Note: the PDK is modified. The flow below ran on IHP SG13G2 with a modified .lib file, in which the cells' delays, pin capacitances and power were randomly rescaled. The results are therefore not those of the original IHP SG13G2. The other PDK files (.lef, .gds, wire RC) are unchanged.

### config.mk
export PLATFORM = ihp-sg13g2
export DESIGN_NAME = keypad_scanner
export DESIGN_NICKNAME = d
export VERILOG_FILES = /design/src/rtl/keypad_pkg.sv /design/src/rtl/keypad_col_scan.sv /design/src/rtl/keypad_scanner.sv
export SDC_FILE = /design/constraint.sdc
export NUM_CORES = 1
export LEC_CHECK = 0
export BUFFER_PORTS_ARGS = -buffer_cell sg13g2_buf_4
export CAP_MARGIN = 20
export CORE_UTILIZATION = 25
export CTS_CLUSTER_SIZE = 8
export DETAILED_ROUTE_END_ITERATION = 12
export LIB_FILES = /design/modified/sg13g2_stdcell_typ_1p20V_25C.lib
export PLACE_DENSITY = 0.49
export SYNTH_ARGS = -nofsm -noshare
export SYNTH_HDL_FRONTEND = slang
export SYNTH_HIERARCHICAL = 1
export SYNTH_SLANG_ARGS = --single-unit
export TNS_END_PERCENT = 50
### constraint.sdc
create_clock -name clk -period 2.05 [get_ports clk]
set_input_delay 0.205 -clock clk [delete_from_list [all_inputs] [get_ports clk]]
set_output_delay 0.205 -clock clk [all_outputs]
set_load 0.005 [all_outputs]
### src/rtl/keypad_pkg.sv
// keypad_pkg: shared keypad geometry, key ids, FSM/frame enums and frame helpers.
package keypad_pkg;
    localparam int NUM_ROWS = 4;
    localparam int NUM_COLS = 4;
    localparam int FRAME_W  = NUM_ROWS * NUM_COLS;
    localparam logic [3:0] KEY_ZERO    = 4'd12;
    localparam logic [3:0] KEY_START   = 4'd13;
    localparam logic [3:0] KEY_CLEAR   = 4'd14;
    localparam logic [3:0] KEY_CONFIRM = 4'd15;
    typedef enum logic [1:0] {IDLE, PRESS_DB, HELD, RELEASE_DB} state_e;
    typedef enum logic [1:0] {NONE, SINGLE, MULTI} frame_class_e;
    // x & (x-1) clears the lowest set bit, so a zero result means exactly one key
    function automatic frame_class_e classify(input logic [FRAME_W-1:0] f);
        return f == '0 ? NONE : (f & (f - 1'b1)) == '0 ? SINGLE : MULTI;
    endfunction
    // Frame bit index is {col,row}, which is exactly the key id
    function automatic logic [3:0] first_key(input logic [FRAME_W-1:0] f);
        logic [3:0] id;
        id = '0;
        for (int i = FRAME_W - 1; i >= 0; i--)
            if (f[i]) id = 4'(i);
        return id;
    endfunction
endpackage

### src/rtl/keypad_col_scan.sv
// keypad_col_scan: row synchronizer, column dwell/rotation and 16-bit frame assembly.
module keypad_col_scan
    import keypad_pkg::*;
#(
    parameter int SCAN_DIV = 50000
) (
    input  logic                clk,
    input  logic                rst_n,
    input  logic [NUM_ROWS-1:0] row_n,
    output logic [NUM_COLS-1:0] col_n,
    output logic [FRAME_W-1:0]  frame,
    output logic                frame_done
);
    localparam int DW = $clog2(SCAN_DIV);
    localparam logic [DW-1:0] DWELL_LAST = DW'(SCAN_DIV - 1);
    logic [NUM_ROWS-1:0] row_meta, row_sync;
    logic [DW-1:0] dwell;
    logic [1:0] col_idx;
    logic [FRAME_W-NUM_ROWS-1:0] acc;
    logic sample;
    assign sample = dwell == DWELL_LAST;
    assign col_n = ~(NUM_COLS'(1) << col_idx);
    always_ff @(posedge clk or negedge rst_n) begin
        if (!rst_n) begin
            row_meta   <= '1;
            row_sync   <= '1;
            dwell      <= '0;
            col_idx    <= '0;
            acc        <= '0;
            frame      <= '0;
            frame_done <= 1'b0;
        end else begin
            {row_sync, row_meta} <= {row_meta, row_n};
            dwell      <= sample ? '0 : dwell + 1'b1;
            frame_done <= sample && col_idx == 2'd3;
            if (sample) begin
                col_idx <= col_idx + 1'b1;
                // Last column goes straight into the published frame
                if (col_idx == 2'd3) frame <= {~row_sync, acc};
                else acc[col_idx*NUM_ROWS +: NUM_ROWS] <= ~row_sync;
            end
        end
    end
endmodule

### src/rtl/keypad_scanner.sv
// keypad_scanner: scans a 4x4 keypad, classifies each frame and debounces
// presses/releases into a single keydown pulse with a stable key_id.
module keypad_scanner
    import keypad_pkg::*;
#(
    parameter int SCAN_DIV       = 50000,
    parameter int DEBOUNCE_SCANS = 5
) (
    input  logic                clk,
    input  logic                rst_n,
    output logic [NUM_COLS-1:0] col_n,
    input  logic [NUM_ROWS-1:0] row_n,
    output logic                keydown,
    output logic [3:0]          key_id,
    output logic                key_held
);
    localparam int CW = $clog2(DEBOUNCE_SCANS + 1);
    localparam logic [CW-1:0] DB_LAST = CW'(DEBOUNCE_SCANS - 1);
    localparam logic [CW-1:0] DB_ONE  = CW'(1);
    localparam bit INSTANT = DEBOUNCE_SCANS == 1;
    logic [FRAME_W-1:0] frame;
    logic frame_done, accept, done;
    frame_class_e fclass;
    logic [3:0] fid, cand, cand_nx;
    logic [CW-1:0] db_cnt, db_nx;
    state_e state, state_nx;
    keypad_col_scan #(.SCAN_DIV(SCAN_DIV)) u_scan (
        .clk(clk),
        .rst_n(rst_n),
        .row_n(row_n),
        .col_n(col_n),
        .frame(frame),
        .frame_done(frame_done)
    );
    assign fclass = classify(frame);
    assign fid    = first_key(frame);
    always_ff @(posedge clk or negedge rst_n) begin
        if (!rst_n) begin
            state   <= IDLE;
            cand    <= '0;
            db_cnt  <= '0;
            key_id  <= '0;
            keydown <= 1'b0;
        end else begin
            state   <= state_nx;
            cand    <= cand_nx;
            db_cnt  <= db_nx;
            keydown <= accept;
            if (accept) key_id <= cand_nx;
        end
    end
    // db_cnt is cleared on every exit, so it never climbs past DEBOUNCE_SCANS-1
    always_comb begin
        state_nx = state;
        cand_nx  = cand;
        db_nx    = db_cnt;
        accept   = 1'b0;
        done     = db_cnt >= DB_LAST;
        if (frame_done) begin
            case (state)
                IDLE: if (fclass == SINGLE) begin
                    cand_nx  = fid;
                    accept   = INSTANT;
                    state_nx = INSTANT ? HELD : PRESS_DB;
                    db_nx    = INSTANT ? '0 : DB_ONE;
                end
                PRESS_DB: if (fclass == SINGLE && fid == cand) begin
                    accept   = done;
                    state_nx = done ? HELD : PRESS_DB;
                    db_nx    = done ? '0 : db_cnt + 1'b1;
                end else if (fclass == SINGLE) begin
                    cand_nx = fid;
                    db_nx   = DB_ONE;
                end else begin
                    state_nx = IDLE;
                    db_nx    = '0;
                end
                HELD: if (fclass == NONE) begin
                    state_nx = INSTANT ? IDLE : RELEASE_DB;
                    db_nx    = INSTANT ? '0 : DB_ONE;
                end
                RELEASE_DB: if (fclass == NONE) begin
                    state_nx = done ? IDLE : RELEASE_DB;
                    db_nx    = done ? '0 : db_cnt + 1'b1;
                end else begin
                    state_nx = HELD;
                    db_nx    = '0;
                end
                default: state_nx = IDLE;
            endcase
        end
    end
    always_comb begin
        key_held = state == HELD || state == RELEASE_DB;
    end
endmodule

### ihp-sg13g2_excerpts/config.mk
# From ihp-sg13g2/config.mk (excerpt)
# The design's config.mk overrides what is set with ?=.
export DONT_USE_CELLS += \
sg13g2_lgcp_1 \
sg13g2_sighold \
sg13g2_slgcp_1 \
sg13g2_dfrbp_2
export CORE_MARGIN ?= 17.5
export PLACE_DENSITY ?= 0.65
export MIN_ROUTING_LAYER    ?= Metal2
export MAX_ROUTING_LAYER    ?= Metal5
### ihp-sg13g2_excerpts/tech.lef
# From ihp-sg13g2/lef/sg13g2_tech.lef (excerpt)
LAYER Metal2
  TYPE ROUTING ;
  DIRECTION VERTICAL ;
  PITCH 0.48 ;
  WIDTH 0.20 ;
END Metal2
LAYER Metal3
  TYPE ROUTING ;
  DIRECTION HORIZONTAL ;
  PITCH 0.42 ;
  WIDTH 0.20 ;
END Metal3
LAYER Metal4
  TYPE ROUTING ;
  DIRECTION VERTICAL ;
  PITCH 0.48 ;
  WIDTH 0.20 ;
END Metal4
LAYER Metal5
  TYPE ROUTING ;
  DIRECTION HORIZONTAL ;
  PITCH 0.42 ;
  WIDTH 0.20 ;
END Metal5
# From ihp-sg13g2/lef/sg13g2_stdcell.lef (excerpt)
SITE CoreSite
  CLASS CORE ;
  SIZE 0.48 BY 3.78 ;
END CoreSite
### ihp-sg13g2_excerpts/setRC.tcl
# From ihp-sg13g2/setRC.tcl (excerpt)
# kohm/um and pF/um, for estimates until the routed wires are extracted.
set_layer_rc -layer Metal2 -resistance 2.53519E-03 -capacitance 1.69121E-04
set_layer_rc -layer Metal3 -resistance 1.54329E-03 -capacitance 1.82832E-04
set_layer_rc -layer Metal4 -resistance 6.31424E-04 -capacitance 1.66454E-04
set_layer_rc -layer Metal5 -resistance 6.84051E-04 -capacitance 8.57431E-05
set_wire_rc -signal -resistance 2.07259E-03 -capacitance 1.73072E-04
set_wire_rc -clock -resistance 2.48603E-03 -capacitance 1.44812E-04
### ihp-sg13g2_excerpts/modified/cells.lib
/* modified .lib: these are not the original PDK's values */
/* Excerpt of the modified library that the flow read. Cells: for some kinds of gate, the type with
   the most total area after synthesis (run 1). Some cells of the worst setup path after synthesis
   (run 1) are included. Some of that path's arcs have their delay table, with only the index points
   near the path's slews and loads. Where several tables fit an arc's edges, the slowest sets its
   delay; tables that set no delay on this path are left out. Further tables are examples, with
   their first few index points only. Other cells, attributes and tables are omitted. */
/* /design/modified/sg13g2_stdcell_typ_1p20V_25C.lib (modified) */
library (sg13g2_stdcell_typ_1p20V_25C) {
  delay_model : table_lookup;
  capacitive_load_unit (1,pf);
  leakage_power_unit : "1pW";
  time_unit : "1ns";
  voltage_unit : "1V";
  input_threshold_pct_fall : 50;
  input_threshold_pct_rise : 50;
  nom_voltage : 1.2;
  output_threshold_pct_fall : 50;
  output_threshold_pct_rise : 50;
  slew_lower_threshold_pct_fall : 20;
  slew_lower_threshold_pct_rise : 20;
  slew_upper_threshold_pct_fall : 80;
  slew_upper_threshold_pct_rise : 80;
  power_lut_template (POWER_7x7ds1) {
    variable_1 : input_transition_time;
    variable_2 : total_output_net_capacitance;
  }
  lu_table_template (TIMING_DELAY_7x7ds1) {
    variable_1 : input_net_transition;
    variable_2 : total_output_net_capacitance;
  }
  power_lut_template (passive_POWER_7x1ds1) {
    variable_1 : input_transition_time;
  }
  cell (sg13g2_a21o_1) {
    area : 12.7008;
    pin (X) {
      direction : "output";
      function : "((A1*A2)+B1)";
      timing () {
        related_pin : "A2";
        timing_sense : positive_unate;
        timing_type : combinational;
        when : "!B1";
        cell_fall (TIMING_DELAY_7x7ds1) {
          index_1 ("0.0186, 0.0966, 0.174");
          index_2 ("0.001, 0.0234");
          values ( \
            "0.130719, 0.214543", \
            "0.171345, 0.256025", \
            "0.199619, 0.286087" \
          );
        }
      }
    }
    pin (A1) {
      direction : "input";
      capacitance : 0.00222842;
    }
    pin (A2) {
      direction : "input";
      capacitance : 0.00230202;
    }
    pin (B1) {
      direction : "input";
      capacitance : 0.00215794;
    }
  }
  cell (sg13g2_a221oi_1) {
    area : 14.5152;
    cell_leakage_power : 77.3494;
    pin (Y) {
      direction : "output";
      function : "!((A1*A2)+(B1*B2)+C1)";
    }
    pin (A1) {
      direction : "input";
      capacitance : 0.00243257;
    }
    pin (A2) {
      direction : "input";
      capacitance : 0.00246203;
    }
    pin (B1) {
      direction : "input";
      capacitance : 0.00239811;
    }
    pin (B2) {
      direction : "input";
      capacitance : 0.00247688;
    }
    pin (C1) {
      direction : "input";
      capacitance : 0.00234184;
    }
  }
  cell (sg13g2_and4_1) {
    area : 14.5152;
    cell_leakage_power : 86.5881;
    pin (X) {
      direction : "output";
      function : "(A*B*C*D)";
      timing () {
        related_pin : "A";
        timing_sense : positive_unate;
        timing_type : combinational;
        cell_rise (TIMING_DELAY_7x7ds1) {
          index_1 ("0.0186, 0.0966");
          index_2 ("0.001, 0.0234, 0.039");
          values ( \
            "0.0967155, 0.167152, 0.205885", \
            "0.122281, 0.193301, 0.231965" \
          );
        }
      }
    }
    pin (A) {
      direction : "input";
      capacitance : 0.002038;
    }
    pin (B) {
      direction : "input";
      capacitance : 0.00214638;
    }
    pin (C) {
      direction : "input";
      capacitance : 0.00214242;
    }
    pin (D) {
      direction : "input";
      capacitance : 0.00214927;
    }
  }
  cell (sg13g2_buf_1) {
    area : 7.2576;
    cell_leakage_power : 46.3331;
    pin (X) {
      direction : "output";
      function : "A";
      timing () {
        related_pin : "A";
        timing_sense : positive_unate;
        timing_type : combinational;
        cell_rise (TIMING_DELAY_7x7ds1) {
          index_1 ("0.0186, 0.0966");
          index_2 ("0.001, 0.0234, 0.039");
          values ( \
            "0.0422458, 0.0980178, 0.135057", \
            "0.0705282, 0.126844, 0.163944" \
          );
        }
      }
    }
    pin (A) {
      direction : "input";
      capacitance : 0.00244446;
    }
  }
  cell (sg13g2_dfrbpq_1) {
    area : 48.9888;
    cell_leakage_power : 270.573;
    pin (Q) {
      direction : "output";
      function : "IQ";
      timing () {
        related_pin : "CLK";
        timing_sense : non_unate;
        timing_type : rising_edge;
        cell_fall (TIMING_DELAY_7x7ds1) {
          index_1 ("0.0186, 0.0966");
          index_2 ("0.0234, 0.039, 0.0648");
          values ( \
            "0.317859, 0.370471, 0.457306", \
            "0.375217, 0.428037, 0.514826" \
          );
        }
      }
    }
    pin (CLK) {
      direction : "input";
      capacitance : 0.00246502;
      internal_power () {
        rise_power (passive_POWER_7x1ds1) {
          index_1 ("0.0186, 0.0966, 0.174");
          values ( \
            "0.0176749, 0.0170568, 0.017099" \
          );
        }
      }
    }
    pin (D) {
      direction : "input";
      capacitance : 0.00126346;
    }
    pin (RESET_B) {
      direction : "input";
      capacitance : 0.00452713;
    }
    ff (IQ,IQN) {
      clear : "RESET_B'";
      clocked_on : "CLK";
      next_state : "D";
    }
  }
  cell (sg13g2_inv_1) {
    area : 5.4432;
    cell_leakage_power : 42.2121;
    pin (Y) {
      direction : "output";
      function : "!(A)";
      timing () {
        related_pin : "A";
        timing_sense : negative_unate;
        timing_type : combinational;
        cell_rise (TIMING_DELAY_7x7ds1) {
          index_1 ("0.0186, 0.0966");
          index_2 ("0.001, 0.0234, 0.039");
          values ( \
            "0.0183026, 0.0755582, 0.114042", \
            "0.0354517, 0.113367, 0.153384" \
          );
        }
      }
    }
    pin (A) {
      direction : "input";
      capacitance : 0.00352696;
    }
  }
  cell (sg13g2_mux2_1) {
    area : 18.144;
    cell_leakage_power : 113.316;
    pin (X) {
      direction : "output";
      function : "(!S*A0)+(S*A1)";
      timing () {
        related_pin : "A0";
        timing_sense : positive_unate;
        timing_type : combinational;
        cell_rise (TIMING_DELAY_7x7ds1) {
          index_1 ("0.0186, 0.0966, 0.174");
          index_2 ("0.001, 0.0234, 0.039");
          values ( \
            "0.0723191, 0.136964, 0.177597", \
            "0.104828, 0.169777, 0.210499", \
            "0.12695, 0.192716, 0.233569" \
          );
        }
      }
      internal_power () {
        related_pin : "S";
        rise_power (POWER_7x7ds1) {
          index_1 ("0.0186, 0.0966, 0.174");
          index_2 ("0.001, 0.0234, 0.039");
          values ( \
            "0.0137059, 0.0142806, 0.0143222", \
            "0.013568, 0.0141136, 0.0142017", \
            "0.0135209, 0.0139595, 0.0140526" \
          );
        }
      }
    }
    pin (A0) {
      direction : "input";
      capacitance : 0.00264152;
    }
    pin (A1) {
      direction : "input";
      capacitance : 0.00274038;
    }
    pin (S) {
      direction : "input";
      capacitance : 0.00479779;
    }
  }
  cell (sg13g2_nand3b_1) {
    area : 12.7008;
    pin (Y) {
      direction : "output";
      function : "!(!A_N*B*C)";
      timing () {
        related_pin : "A_N";
        timing_sense : positive_unate;
        timing_type : combinational;
        cell_fall (TIMING_DELAY_7x7ds1) {
          index_1 ("0.0186, 0.0966");
          index_2 ("0.001, 0.0234");
          values ( \
            "0.105084, 0.295399", \
            "0.148638, 0.338979" \
          );
        }
      }
    }
    pin (A_N) {
      direction : "input";
      capacitance : 0.00253372;
    }
    pin (B) {
      direction : "input";
      capacitance : 0.00338932;
    }
    pin (C) {
      direction : "input";
      capacitance : 0.00340842;
    }
  }
  cell (sg13g2_nand4_1) {
    area : 10.8864;
    cell_leakage_power : 63.1845;
    pin (Y) {
      direction : "output";
      function : "!(A*B*C*D)";
    }
    pin (A) {
      direction : "input";
      capacitance : 0.00327297;
    }
    pin (B) {
      direction : "input";
      capacitance : 0.00343179;
    }
    pin (C) {
      direction : "input";
      capacitance : 0.00345314;
    }
    pin (D) {
      direction : "input";
      capacitance : 0.00341925;
    }
  }
  cell (sg13g2_nor2_1) {
    area : 7.2576;
    cell_leakage_power : 32.3402;
    pin (Y) {
      direction : "output";
      function : "!(A+B)";
    }
    pin (A) {
      direction : "input";
      capacitance : 0.0026758;
    }
    pin (B) {
      direction : "input";
      capacitance : 0.00256877;
    }
  }
  cell (sg13g2_nor4_1) {
    area : 10.8864;
    pin (Y) {
      direction : "output";
      function : "!(A+B+C+D)";
      timing () {
        related_pin : "C";
        timing_sense : negative_unate;
        timing_type : combinational;
        cell_rise (TIMING_DELAY_7x7ds1) {
          index_1 ("0.0186, 0.0966");
          index_2 ("0.001, 0.0234, 0.039");
          values ( \
            "0.099584, 0.371839, 0.558817", \
            "0.123997, 0.398195, 0.585821" \
          );
        }
      }
    }
    pin (A) {
      direction : "input";
      capacitance : 0.00262834;
    }
    pin (B) {
      direction : "input";
      capacitance : 0.00264264;
    }
    pin (C) {
      direction : "input";
      capacitance : 0.00261565;
    }
    pin (D) {
      direction : "input";
      capacitance : 0.00249268;
    }
  }
  cell (sg13g2_o21ai_1) {
    area : 9.072;
    cell_leakage_power : 65.8528;
    pin (Y) {
      direction : "output";
      function : "!((A1+A2)*B1)";
      timing () {
        related_pin : "A2";
        timing_sense : negative_unate;
        timing_type : combinational;
        cell_fall (TIMING_DELAY_7x7ds1) {
          index_1 ("0.0966, 0.174, 0.3294");
          index_2 ("0.001, 0.0234");
          values ( \
            "0.0663195, 0.178865", \
            "0.0797876, 0.209511", \
            "0.0957199, 0.258862" \
          );
        }
      }
    }
    pin (A1) {
      direction : "input";
      capacitance : 0.00300068;
    }
    pin (A2) {
      direction : "input";
      capacitance : 0.00297313;
    }
    pin (B1) {
      direction : "input";
      capacitance : 0.00285657;
    }
  }
  cell (sg13g2_or4_1) {
    area : 14.5152;
    cell_leakage_power : 55.849;
    pin (X) {
      direction : "output";
      function : "(A+B+C+D)";
      timing () {
        related_pin : "A";
        timing_sense : positive_unate;
        timing_type : combinational;
        cell_fall (TIMING_DELAY_7x7ds1) {
          index_1 ("0.0966, 0.174");
          index_2 ("0.001, 0.0234, 0.039");
          values ( \
            "0.22101, 0.311434, 0.354888", \
            "0.240655, 0.33173, 0.374817" \
          );
        }
      }
    }
    pin (A) {
      direction : "input";
      capacitance : 0.00295015;
    }
    pin (B) {
      direction : "input";
      capacitance : 0.00284675;
    }
    pin (C) {
      direction : "input";
      capacitance : 0.0028094;
    }
    pin (D) {
      direction : "input";
      capacitance : 0.00271581;
    }
  }
  cell (sg13g2_xnor2_1) {
    area : 14.5152;
    cell_leakage_power : 116.86;
    pin (Y) {
      direction : "output";
      function : "!(A^B)";
      timing () {
        related_pin : "B";
        timing_sense : non_unate;
        timing_type : combinational;
        cell_fall (TIMING_DELAY_7x7ds1) {
          index_1 ("0.0186, 0.0966, 0.174");
          index_2 ("0.001, 0.0234, 0.039");
          values ( \
            "0.0596586, 0.195977, 0.287543", \
            "0.0965688, 0.248201, 0.340986", \
            "0.119152, 0.292695, 0.389788" \
          );
        }
      }
      internal_power () {
        related_pin : "B";
        rise_power (POWER_7x7ds1) {
          index_1 ("0.0186, 0.0966");
          index_2 ("0.001, 0.0234, 0.039");
          values ( \
            "0.00771602, 0.00768395, 0.0075089", \
            "0.00738895, 0.00754187, 0.00750471" \
          );
        }
      }
    }
    pin (A) {
      direction : "input";
      capacitance : 0.00579044;
    }
    pin (B) {
      direction : "input";
      capacitance : 0.00524096;
    }
  }
}
# results with the modified .lib
Yosys cells after proc, flatten, opt, wreduce, memory -nomap -nowiden
Cells that the tools add are included.
Widths: inputs -> output; s select.

storage, ports and cells
  register bits after elaboration = 69
  latch bits = 0
  RAM bits = 0
  ROM bits = 0
  input bits = 6
  output and inout port bits = 10
  word-level logic and storage cells = 88
  memories = 0

cells by class
  $add $sub $neg = 5
  $mul = 0
  divide/modulo/power cells = 0
  magnitude comparators = 1
  eq/ne operators = 10
  shift operators = 3
  mux-type cells = 42
  bitwise operators = 4
  reduce and logical (&&, ||, !) cells = 11

operators with widths
  kind                     number
  $mux 4                   19
  $neg 4->34               1
  $shift 4x34->12 const A  1
  $shiftx 4x34->12         1
  $logic_not 16->1         2
  $mux 2                   9
  $add 16x1->16 const B    1
  $and 16x16->16           1
  $eq 16x16->1 const B     1
  $mux 16                  1
  $sub 16x1->16 const B    1
  $mux 3                   5
  $bwmux 12                1
  $pmux 3 s4               1
  $not 4->4                2
  $pmux 2 s4               1
  $pmux 4 s2               1
  $eq 2x2->1 const B       3
  $eq 2x1->1 const B       2
  $eq 4x4->1               1
  $logic_not 2->1          2
  $mux 1                   4
  $ne 2x2->1 const B       2
  $reduce_and 2->1         2
  10 further kinds         11

Depth between registers and ports, before layout
Gate-level depths: netlist (run 1).

  depth in word-level cells = 21
  mapped depth = 10

By module
The synthesis (run 1) kept the hierarchy.

modules (own cells, without submodules)
  module           instances  cells an instance  area each (um^2)  seq. area each (um^2)
  keypad_col_scan  1          165                4071.5            2694.4
  keypad_scanner   1          146                2030.2            685.8

Worst setup path after synthesis (run 1)
OpenSTA, ideal clock, no wires.

  kind = reg-to-reg
  start = reg u_scan.frame[7]
  end = reg db_cnt[1]
  setup time = 0.185 ns
  arrival time = 1.752 ns
  data required time = 1.865 ns
  path slack = 0.113 ns
  cell stages (with the launch flop) = 9
  period minus slack after synthesis = 1.937 ns
  path through = dfrbpq_1 or4_1 nor4_1 xnor2_1 nand3b_1 nor4_2 nand2b_1 o21ai_1 a21o_1

on the way
  cells in the longest elaborated chain, start to end = 12
  elaborated cells on any way between the ends = 24
  classes of those cells = add/sub: 1; eq/ne: 4; mux: 13; bitwise: 1; reduce/logical: 5

ends and longest elaborated chain
  what                                                                    RTL line               source
  start: declaration                                                      keypad_col_scan.sv:11  output logic [FRAME_W-1:0] frame,
  start signal: assignment                                                keypad_col_scan.sv:39  if (col_idx == 2'd3) frame <= {~row_sync, acc};
  parallel branches: the longest is 12 deep, another holds $sub 16x1->16  -
  end signal: assignment                                                  keypad_scanner.sv:47   db_cnt <= db_nx;
  end: declaration                                                        keypad_scanner.sv:25   logic [CW-1:0] db_cnt, db_nx;

Parallel ways; which one is timed is not known.
A chain may end at the register's enable or synchronous reset.

Worst setup path after layout (run 1)
  start = reg u_scan.frame[11]
  end = reg key_id[2]

on the way
  cells in the longest elaborated chain, start to end = 17
  elaborated cells on any way between the ends = 28
  classes of those cells = add/sub: 1; eq/ne: 2; mux: 21; bitwise: 1; reduce/logical: 3

ends and longest elaborated chain
  what                                                                    RTL line              source
  parallel branches: the longest is 17 deep, another holds $sub 16x1->16  -
  end signal: assignment                                                  keypad_scanner.sv:49  if (accept) key_id <= cand_nx;
  end: declaration                                                        keypad_scanner.sv:14  output logic [3:0] key_id,

Parallel ways; which one is timed is not known.

Cells and area after synthesis (run 1), for the excerpt's cell types
cells by type
  library cell      number  total area (um^2)
  dfrbpq_1          69      3380.2
  mux2_1            29      526.2
  xnor2_1           14      203.2
  nor2_1            26      188.7
  o21ai_1           15      136.1
  nand4_1           12      130.6
  inv_1             21      114.3
  a221oi_1          6       87.1
  nor4_1            6       65.3
  or4_1             4       58.1
  a21o_1            4       50.8
  and4_1            3       43.5
  nand3b_1          3       38.1
  buf_1             4       29.0
  other types (22)  95      1050.4
  all cells         311     6101.7

Cell delays on the worst setup path before layout (run 1)
OpenSTA, ideal clock, no wires.

launch
  kind = reg-to-reg
  clock arrival at the launching flip-flop = 0.0000 ns

arc by arc
  library cell  pins      edges         input slew (ns)  fanout  load capacitance (pF)  cell delay (ns)
  dfrbpq_1      CLK to Q  rise to fall  0.0000           9       0.0253                 0.3107
  or4_1         A to X    fall to fall  0.1283           6       0.0180                 0.2979
  nor4_1        C to Y    fall to rise  0.0938           1       0.0053                 0.1753
  xnor2_1       B to Y    rise to fall  0.1580           2       0.0052                 0.1462
  nand3b_1      A_N to Y  fall to fall  0.0856           2       0.0077                 0.1997
  nor4_2        B to Y    fall to rise  0.1478           4       0.0106                 0.2050
  nand2b_1      A_N to Y  rise to rise  0.1628           3       0.0098                 0.1789
  o21ai_1       A2 to Y   rise to fall  0.1008           2       0.0045                 0.0849
  a21o_1        A2 to X   fall to fall  0.0603           1       0.0013                 0.1535

end of the path
  arrival time = 1.7521 ns
  data required time = 1.8655 ns
  path slack = 0.1134 ns

# results with the modified .lib
==> results of run 1 <==
synthesized netlist by cell type, types with 4 or more instances:
cell,number
nand4_1,12
xnor2_1,14
or4_1,4
dfrbpq_1,69
a21oi_1,9
nor4_2,4
o21ai_1,15
inv_1,21
a221oi_1,6
mux2_1,29
nor2_1,26
nor4_1,6
buf_1,4
nor3_1,12
a21o_1,4
mux2_2,7
nand2b_1,4
nand3_1,4
nand2_1,15
nor2b_1,10
or2_1,6
critical path: stages, from the launching register on:
cell	delay [ns]
dfrbpq_1	0.34
nor2b_1	0.11
nor4_1	0.13
a221oi_1	0.21
buf_1	0.10
or3_1	0.13
a221oi_1	0.24
and4_1	0.19
and2_1	0.15
mux2_1	0.17
power by group through the flow:
stage               combinational (mW)  clock [mW]  sequential, mW
floorplan                     0.000623           0            2.93
global placement                0.0306           0            2.93
detailed placement              0.0310           0            2.93
CTS                             0.0312        2.39            2.91
global route                    0.0336        2.44            2.91
finish                          0.0299        2.36            2.91
through the flow:
step | std cells | util, % | hold WS, ns | TNS (ns) | power, mW
detailed placement | 363 | 27.9 | 0.285 | 0 | 2.97
CTS | 391 | 31.5 | 0.0518 | 0 | 5.34
global placement | 363 | 27.9 | 0.286 | 0 | 2.97
global route | 396 | 31.7 | 0.0491 | -0.00243 | 5.39
floorplan | 311 | - | 0.271 | 0 | 2.94
finish | 396 | 31.7 | 0.0754 | 0 | 5.30
cell families (layout without fill, tap and decap cells):
kind of cell / count (synthesis) / after routing / share of synthesized area (%)
AND/OR/NAND/NOR: 122 / 122 / 19.8
flip-flops: 69 / 69 / 55.4
AO/OA/AOI/OAI: 38 / 38 / 6.60
multiplexers: 36 / 36 / 10.9
buffers and inverters: 29 / 114 / 3.27
XOR/XNOR: 17 / 17 / 4.04
worst min path at each step:
stage                  startpoint            endpoint  slack, ns  cells after the start
6_report                 row_n[1]  u_scan/row_meta[1]       0.08                      2
5_1_grt                  row_n[1]  u_scan/row_meta[1]       0.05                      2
2_1_floorplan            row_n[0]  u_scan/row_meta[0]       0.27                      1
3_3_place_gp   u_scan/row_meta[0]  u_scan/row_sync[0]       0.29                      0
4_1_cts                  row_n[2]  u_scan/row_meta[2]       0.05                      2
3_5_place_dp   u_scan/row_meta[1]  u_scan/row_sync[1]       0.29                      0
final cells by class:
cell class	instances	area, um^2	share of cell area, %
multi-input cells	213	2540	34.0
flip-flops and latches	69	3380	45.4
repair buffers	65	593	7.95
inverters	21	114	1.53
clock buffers	28	829	11.1
flip-flops by register name, summed over array words and instances, names as in the netlist:
name               flops
cand                   4
u_scan/row_meta        4
u_scan/frame          16
u_scan/col_idx         2
state                  2
u_scan/frame_done      1
key_id                 4
db_cnt                 3
u_scan/acc            12
keydown                1
u_scan/row_sync        4
u_scan/dwell          16
metal layers:
metal | part of all wire [%] | GRT usage (%) | routed length (um)
Metal2 | 54 | 9.36 | 5290
Metal3 | 46 | 6.42 | 4440
Metal4 | 0.33 | 0 | 32
Metal5 | 0 | 0 | 0
what timing repair did:
action                                  4_1_cts  5_1_grt
hold buffers                                  0        0
endpoints found under the setup margin        0        9
gates resized for setup                       0        4
setup buffers                                 0        5
==> flow_metrics.env, run 1 <==
export IMPL_fill_cells=1528
export IMPL_fp_dieW_um=191
export IMPL_internal_power_mw=4.81
export IMPL_diodes=0
export IMPL_violations="max-fanout violations"
export IMPL_dp_hpwl_um=7420
export IMPL_overflow=0
export IMPL_core_rowCount=40
export IMPL_worst_setup_path_type="register to register"
export IMPL_slew_limit_headroom_pct=85.4
export IMPL_clock_latency_ns=0.25
export IMPL_path_max_fanout=5
export IMPL_leakage_nw=588
export IMPL_start_util_pct=25.9
export IMPL_ys_ff_latch=69
export IMPL_core_um2=23500
export IMPL_finalHoldViolCount=0
export IMPL_syn_nets=317
export IMPL_num_vias=2457
export IMPL_grt_pass1_vias=2578
export IMPL_dpl_cell_area_um2=6570
export IMPL_drv_slew=0
export IMPL_ff2ff_path_depth=9
export IMPL_die_h_um=191
export IMPL_p_sw_mw=0.494
export IMPL_r2r_setup_slack_ns=0.12
export IMPL_ctsLongestPathBuffers=2
export IMPL_grt_usage_pct=3.87
export IMPL_maxCapViolCount=0
export IMPL_antenna_found_initial=0
export IMPL_yosys_area_top_type="dfrbpq_1"
export IMPL_port_buffers=15
export IMPL_cts_tree="built"
export IMPL_nNetsFinal=393
export IMPL_dp_slack_ns=0.0351
export IMPL_path_clk_slew_ns=0.02
export IMPL_finalSetupViolations=0
export IMPL_swShare_pct=9.32
export IMPL_endpoint="key_id[2]"
export IMPL_wl_um=9760
export IMPL_worstReg2RegEnd="key_id[2]"
export IMPL_r2r_start="u_scan/frame[11]"
export IMPL_synth_top_flop_cell="dfrbpq_1"
export IMPL_cp_required_ns=2.12
export IMPL_drtPass1Iterations=4
export IMPL_place_gp_congestion=0.464
export IMPL_cp_end_kind="register"
export IMPL_final_common_cell="dfrbpq_1"
export IMPL_yosysTopAreaCellShare_pct=55.4
export IMPL_route_detailed_drc=0
export IMPL_combPwrFrac_pct=0.6
export IMPL_area_delta_synth_final_pct=22.2
export IMPL_syn_area_um2=6100
export IMPL_syn_avg_cell_area_um2=19.6
export IMPL_seq_power_share_pct=55.0
export IMPL_drive_above_1_share_pct=14.1
export IMPL_fanout_violations=1
export IMPL_fin_crit_ns=1.93
export IMPL_ant_nets=0
export IMPL_worst_ep_arrival_time_ns=2.01
export IMPL_yosys_top_cells_area="dfrbpq_1, mux2_1, xnor2_1, nor2_1, mux2_2"
export IMPL_yosysUniqueCellTypes=36
export IMPL_synthesis_instances=311
export IMPL_layout_common_cells="dfrbpq_1, buf_1, mux2_1"
export IMPL_worst_pin_slew_ns=0.367
export IMPL_rsz0062_at_grt="yes"
export IMPL_pin_count=16
export IMPL_clkSinkCount=69
export IMPL_min_path_type="input port to register"
export IMPL_fin_ws_ns=0.117
export IMPL_ir_drop_mv=5.25
export IMPL_grt_pass1_wl_um=16200
export IMPL_wl_per_cell_um=24.7
export IMPL_start_kind="register"
export IMPL_grt_max_degree=17
export IMPL_period_share_pct=94.3
export IMPL_max_freq_ghz=0.517
export IMPL_drt_iter0_markers=80
export IMPL_yosysSeqAreaShare_pct=55.4
export IMPL_numCtsBuffers=17
export IMPL_status="finished, violations left"
export IMPL_clock_power_share_pct=44.4
export IMPL_finalClockSkew_ns=0.00657
export IMPL_post_drt_via_cell_ratio=6.20
export IMPL_die_area_um2=36600
export IMPL_p_per_area_nw_per_um2=711
export IMPL_num_tap_cells=0
export IMPL_htreeDepth=4
export IMPL_ys_warn_count=4
export IMPL_startpoint="u_scan/frame[11]"
export IMPL_final_area_um2=7460
export IMPL_cts_root_buf="buf_8"
No activity file was read; power rests on OpenSTA's default activity.
==> run 2: changes to the inputs <==
==> constraint.sdc (replaced) <==
create_clock -name clk -period 2.05 [get_ports clk]
set_input_delay 0.1025 -clock clk [delete_from_list [all_inputs] [get_ports clk]]
set_output_delay 0.1025 -clock clk [all_outputs]
set_load 0.005 [all_outputs]
# results with the modified .lib
==> run 2 against run 1 <==
Against the previous run:
- the run still ends with max-fanout violations unresolved
- die area unchanged
- sequential share of layout area shrank 0.22 points
- global-route usage increased by 0.070 points
- core utilization up 0.15 points
- register-to-register slack got worse by 0.06 ns
- clock power is essentially flat
- worst setup slack worse by 0.057 ns
- critical path depth down 1
- sequential cell count is the same
- critical endpoint is now db_cnt[2]
==> flow_metrics.env, run 2 (synthesis gave the netlist of run 1 again) <==
export IMPL_status="finished, violations left"
export IMPL_violations="max-fanout violations"
export IMPL_wl_um=9780
export IMPL_final_common_cell="dfrbpq_1"
export IMPL_cts_tree="built"
export IMPL_drt_iter0_markers=102
export IMPL_core_um2=23500
export IMPL_fin_cells=399
export IMPL_wl_per_cell_um=24.5
export IMPL_layout_common_cells="dfrbpq_1, buf_1, mux2_1"
export IMPL_cp_end_kind="register"
export IMPL_worst_setup_path_type="register to register"
export IMPL_grt_pass1_wl_um=16400
export IMPL_finalHoldViolCount=0
export IMPL_drv_slew=0
export IMPL_metal4_usage_pct=0
export IMPL_p_per_area_nw_per_um2=707
export IMPL_grt_usage_pct=3.94
export IMPL_dpl_cell_count=363
export IMPL_post_drt_via_cell_ratio=6.04
export IMPL_period_share_pct=97.1
export IMPL_grt_pass1_vias=2621
export IMPL_rsz0062_at_grt="yes"
export IMPL_ctsLongestPathBuffers=2
export IMPL_cts_root_buf="buf_8"
export IMPL_worst_ep_arrival_time_ns=2.06
export IMPL_nNetsFinal=396
export IMPL_ir_drop_mv=10.1
export IMPL_maxCapViolCount=0
export IMPL_busiest_layer="Metal2"
export IMPL_drive_above_1_share_pct=13.5
export IMPL_path_clk_slew_ns=0.02
export IMPL_path_max_fanout=6
export IMPL_min_path_type="input port to async pin"
export IMPL_die_area_um2=36600
export IMPL_leakage_nw=587
export IMPL_place_gp_congestion=0.464
export IMPL_core_rowCount=40
export IMPL_finalSetupViolations=0
export IMPL_finish_utilization_pct=31.9
export IMPL_num_vias=2410
export IMPL_fin_crit_ns=1.99
export IMPL_ant_nets=0
export IMPL_worst_pin_slew_ns=0.349
export IMPL_area_delta_synth_final_pct=22.8
export IMPL_die_h_um=191
export IMPL_grt_max_degree=17
export IMPL_clkSinkCount=69
export IMPL_overflow=0
export IMPL_fanout_violations=1
export IMPL_route_detailed_drc=0
export IMPL_reg_top3="u_scan/dwell: 16 flops, u_scan/frame: 16 flops, u_scan/acc: 12 flops"
export IMPL_finalClockSkew_ns=0.00533
export IMPL_start_util_pct=25.9
export IMPL_dp_hpwl_um=7430
export IMPL_htreeDepth=4
export IMPL_start_kind="register"
export IMPL_antenna_found_initial=0
export IMPL_cp_required_ns=2.12
export IMPL_clock_latency_ns=0.25
export IMPL_num_tap_cells=0
export IMPL_diodes=0
export IMPL_numCtsBuffers=17
export IMPL_port_buffers=15
export IMPL_max_freq_ghz=0.502
export IMPL_fp_dieW_um=191
export IMPL_metal3_usage_pct=6.37
export IMPL_pin_count=16
export IMPL_metal2_usage_pct=9.75
export IMPL_slew_limit_headroom_pct=86.1
export IMPL_drtPass1Iterations=4
## run 2: cell count changes in the layout (fill, tap and decap cells not counted), sizes merged
cell and change:
buf -1, dlygate4sd3 +4
## run 2: what timing repair did
item | CTS | global route
hold endpoints to repair | 4 | 0
setup buffers | 0 | 4
setup endpoints to repair | 0 | 12
hold buffers | 4 | 0
resized for setup | 0 | 3
## run 2: cell type report
class                      instances  area (um^2)
fill                            1531        16000
sequential                        69         3380
multi-input combinational        213         2520
clock buffer                      28          829
timing repair buffer              68          644
inverter                          21          114
## run 2: path summary, 6_finish.rpt
path                       slack, ns                  to  cells past startpoint                from
max in group asynchronous       1.37     u_scan/dwell[7]                      4               rst_n
min reg2reg                     0.29  u_scan/row_sync[1]                      0  u_scan/row_meta[1]
min in group clk                0.29  u_scan/row_meta[0]                      3            row_n[0]
max                             0.06           db_cnt[2]                      8     u_scan/frame[7]
max reg2reg                     0.06           db_cnt[2]                      8     u_scan/frame[7]
min                             0.07       u_scan/acc[6]                      1               rst_n
## run 2: through the flow
| stage | setup slack [ns] | instance area [um^2] | hold slack, ns | total power, mW | setup TNS (ns) |
|---|---|---|---|---|---|
| 3_5_place_dp | 0.0364 | 6570 | 0.233 | 2.97 | 0 |
| 5_1_grt | -0.00699 | 7500 | 0.0573 | 5.40 | -0.00991 |
| 3_3_place_gp | 0.0560 | 6570 | 0.234 | 2.97 | 0 |
| 6_report | 0.0592 | 7500 | 0.0749 | 5.30 | 0 |
| 2_1_floorplan | 0.113 | 6100 | 0.169 | 2.94 | 0 |
| 4_1_cts | 0.00859 | 7460 | 0.0581 | 5.33 | 0 |
## run 2: worst max-delay path, cell delays in order (launching register included)
cell	delay, ns
dfrbpq_2	0.31
or4_1	0.28
nor4_1	0.20
xnor2_1	0.17
nand3b_1	0.22
nor4_2	0.19
nand2b_1	0.18
o21ai_1	0.10
a21o_1	0.17
## run 2: report_power, final
group,internal [mW],total (mW),switching (mW)
Clock,1.88,2.35,0.469
Sequential,2.91,2.91,0.00311
Combinational,0.0184,0.0365,0.0181
Total,4.81,5.30,0.490
## run 2: layer usage
| metal | vias to the layer above | wire, um |
|---|---|---|
| Metal1 | 1329 | - |
| Metal2 | 1065 | 5370 |
| Metal3 | 16 | 4350 |
| Metal4 | 0 | 60 |
| Metal5 | - | 0 |
==> run 3: changes to the inputs <==
Settings changed: ABC_AREA set to 1.
# results with the modified .lib
==> run 3 against run 2 <==
Against the previous run:
- the run still ends with max-fanout violations unresolved
- sequential power hardly changed
- die area is 3.8% higher
- critical path depth is 8 higher
- clock-buffer cell count stayed put
- maximum frequency is 2.2% lower
- design area is 9.2% higher
- worst hold slack better by 0.010 ns
- critical path type unchanged
- critical endpoint is now key_id[0]
- largest cell class unchanged
- largest power group unchanged
- highest routed layer unchanged
==> flow_metrics.env, run 3 <==
export IMPL_status="finished, violations left"
export IMPL_violations="max-fanout violations"
export IMPL_path_clk_slew_ns=0.02
export IMPL_yosys_top_cells_area="dfrbpq_1, inv_1, nor2_1, mux2_1, nor2b_1"
export IMPL_ir_drop_mv=6.78
export IMPL_routed_wl_metal4_um=193
export IMPL_start_util_pct=25.9
export IMPL_finalHoldViolCount=0
export IMPL_cts_root_buf="buf_8"
export IMPL_grt_max_degree=17
export IMPL_yosysTopAreaCellShare_pct=52.9
export IMPL_dp_slack_ns=-0.0157
export IMPL_fp_dieW_um=195
export IMPL_port_buffers=15
export IMPL_die_area_um2=38000
export IMPL_r2r_start="u_scan/frame[0]"
export IMPL_syn_avg_cell_area_um2=15.7
export IMPL_layout_common_cells="inv_1, buf_1, dfrbpq_1"
export IMPL_max_freq_ghz=0.491
export IMPL_path_max_fanout=5
export IMPL_final_common_cell="inv_1"
export IMPL_drtPass1Iterations=4
export IMPL_slew_limit_headroom_pct=88.0
export IMPL_maxCapViolCount=0
export IMPL_place_gp_congestion=0.466
export IMPL_cp_end_kind="register"
export IMPL_start_kind="register"
export IMPL_reg_top3="u_scan/dwell: 16 flops, u_scan/frame: 16 flops, u_scan/acc: 12 flops"
export IMPL_syn_area_um2=6390
export IMPL_yosys_area_top_type="dfrbpq_1"
export IMPL_ys_ff_latch=69
export IMPL_metal2Wirelength_um=5480
export IMPL_core_um2=24700
export IMPL_num_vias=2811
export IMPL_cp_required_ns=2.13
export IMPL_die_h_um=195
export IMPL_p_per_area_nw_per_um2=649
export IMPL_drt_iter0_markers=105
export IMPL_yosysSeqAreaShare_pct=52.9
export IMPL_grt_usage_pct=3.72
export IMPL_fanout_violations=1
export IMPL_htreeDepth=4
export IMPL_core_rowCount=41
export IMPL_num_tap_cells=0
export IMPL_ant_nets=0
export IMPL_dr_wl_metal3_um=4660
export IMPL_period_share_pct=99.3
export IMPL_fin_setup_tns_ns=0
export IMPL_yosysUniqueCellTypes=29
export IMPL_wl_per_cell_um=20.0
export IMPL_fin_crit_ns=2.04
export IMPL_r2r_setup_slack_ns=0.01
export IMPL_wl_um=10300
export IMPL_hold_ws_ns=0.0849
export IMPL_synth_most_common_cell="inv_1"
export IMPL_numCtsBuffers=17
export IMPL_nNetsFinal=514
export IMPL_worst_pin_slew_ns=0.300
export IMPL_grt_pass1_wl_um=16600
export IMPL_cts_tree="built"
export IMPL_antenna_found_initial=0
export IMPL_dp_hpwl_um=7880
export IMPL_ff2ff_path_depth=16
export IMPL_leakage_nw=606
export IMPL_grt_pass1_vias=2861
export IMPL_synthTopCellsByCount="inv_1, dfrbpq_1, nor2_1"
export IMPL_pin_count=16
export IMPL_finalSetupViolations=0
export IMPL_total_power_mw=5.31
export IMPL_worst_setup_path_type="register to register"
export IMPL_synth_top_flop_cell="dfrbpq_1"
export IMPL_ctsLongestPathBuffers=2
export IMPL_finalClockSkew_ns=0.00448
export IMPL_area_delta_synth_final_pct=28.2
export IMPL_rsz0062_at_grt="yes"
export IMPL_diodes=0
export IMPL_worstReg2RegEnd="key_id[0]"
export IMPL_min_path_type="input port to async pin"
export IMPL_clkSinkCount=69
export IMPL_route_detailed_drc=0
export IMPL_clock_latency_ns=0.25
export IMPL_ys_warn_count=4
export IMPL_finish_utilization_pct=33.1
export IMPL_post_drt_via_cell_ratio=5.44
export IMPL_worst_ep_arrival_time_ns=2.11
export IMPL_fin_ws_ns=0.0149
export IMPL_drive_above_1_share_pct=24.2
export IMPL_drv_slew=0
export IMPL_synthesis_instances=407
export IMPL_overflow=0
export IMPL_syn_nets=413
[run 3: cell families after synthesis]
group,Yosys count,share of synthesized area (%)
AO/OA/AOI/OAI,44,6.65
XOR/XNOR,9,2.05
buffers and inverters,90,7.81
flip-flops,69,52.9
multiplexers,17,4.83
AND/OR/NAND/NOR,178,25.7
[run 3: final cells by class]
type / instances / area (um^2)
multi-input cells: 248 / 2680
inverters: 89 / 503
clock buffers: 28 / 829
repair buffers: 83 / 780
fillers: 1605 / 16500
flip-flops and latches: 69 / 3390
[run 3: power breakdown]
| part | switching (mW) | internal [mW] | total, mW |
|---|---|---|---|
| registers | 0.00295 | 2.91 | 2.92 |
| clock network | 0.474 | 1.88 | 2.36 |
| logic | 0.0194 | 0.0187 | 0.0381 |
| total | 0.496 | 4.81 | 5.31 |
[run 3: layer usage]
metal / share of wire, % / vias up / global-route usage, %
Metal1: - / 1560 / -
Metal2: 53 / 1214 / 8.74
Metal3: 45 / 37 / 6.38
Metal4: 1.9 / 0 / 0
Metal5: 0 / - / 0
[run 3: worst max-delay path by stage]
stage / start / to / depth (start not counted)
6_report: u_scan/frame[0] / key_id[0] / 16
3_5_place_dp: u_scan/frame[2] / db_cnt[0] / 15
3_3_place_gp: u_scan/frame[2] / db_cnt[0] / 15
5_1_grt: u_scan/frame[0] / key_id[0] / 16
2_1_floorplan: u_scan/frame[0] / key_id[0] / 16
4_1_cts: u_scan/frame[3] / db_cnt[2] / 18
[run 3: critical path: stages (launching register included)]
cell and delay (ns):
dfrbpq_2 0.27, nor2_2 0.10, nand2_2 0.13, nor2_2 0.11, buf_2 0.10, a21oi_2 0.10
nor4_2 0.16, nand3_1 0.18, nor3_2 0.14, nand2_2 0.09, nor3_2 0.09, nand2_2 0.08
nor3_2 0.08, buf_2 0.11, inv_4 0.03, nor2_1 0.05, nor2_1 0.03
[run 3: timing repair]
action | CTS | global route
pin swaps | 1 | 21
resized for setup | 0 | 54
cloned | 0 | 0
hold buffers | 4 | 0
setup buffers | 1 | 21
hold endpoints to repair | 4 | 0
setup endpoints to repair | 1 | 10
[run 3: per-stage QoR]
| step | area, um^2 | instances |
|---|---|---|
| finish | 8180 | 517 |
| detailed placement | 6910 | 463 |
| CTS | 7810 | 496 |
| floorplan | 6390 | 407 |
| global placement | 6910 | 463 |
| global route | 8180 | 517 |
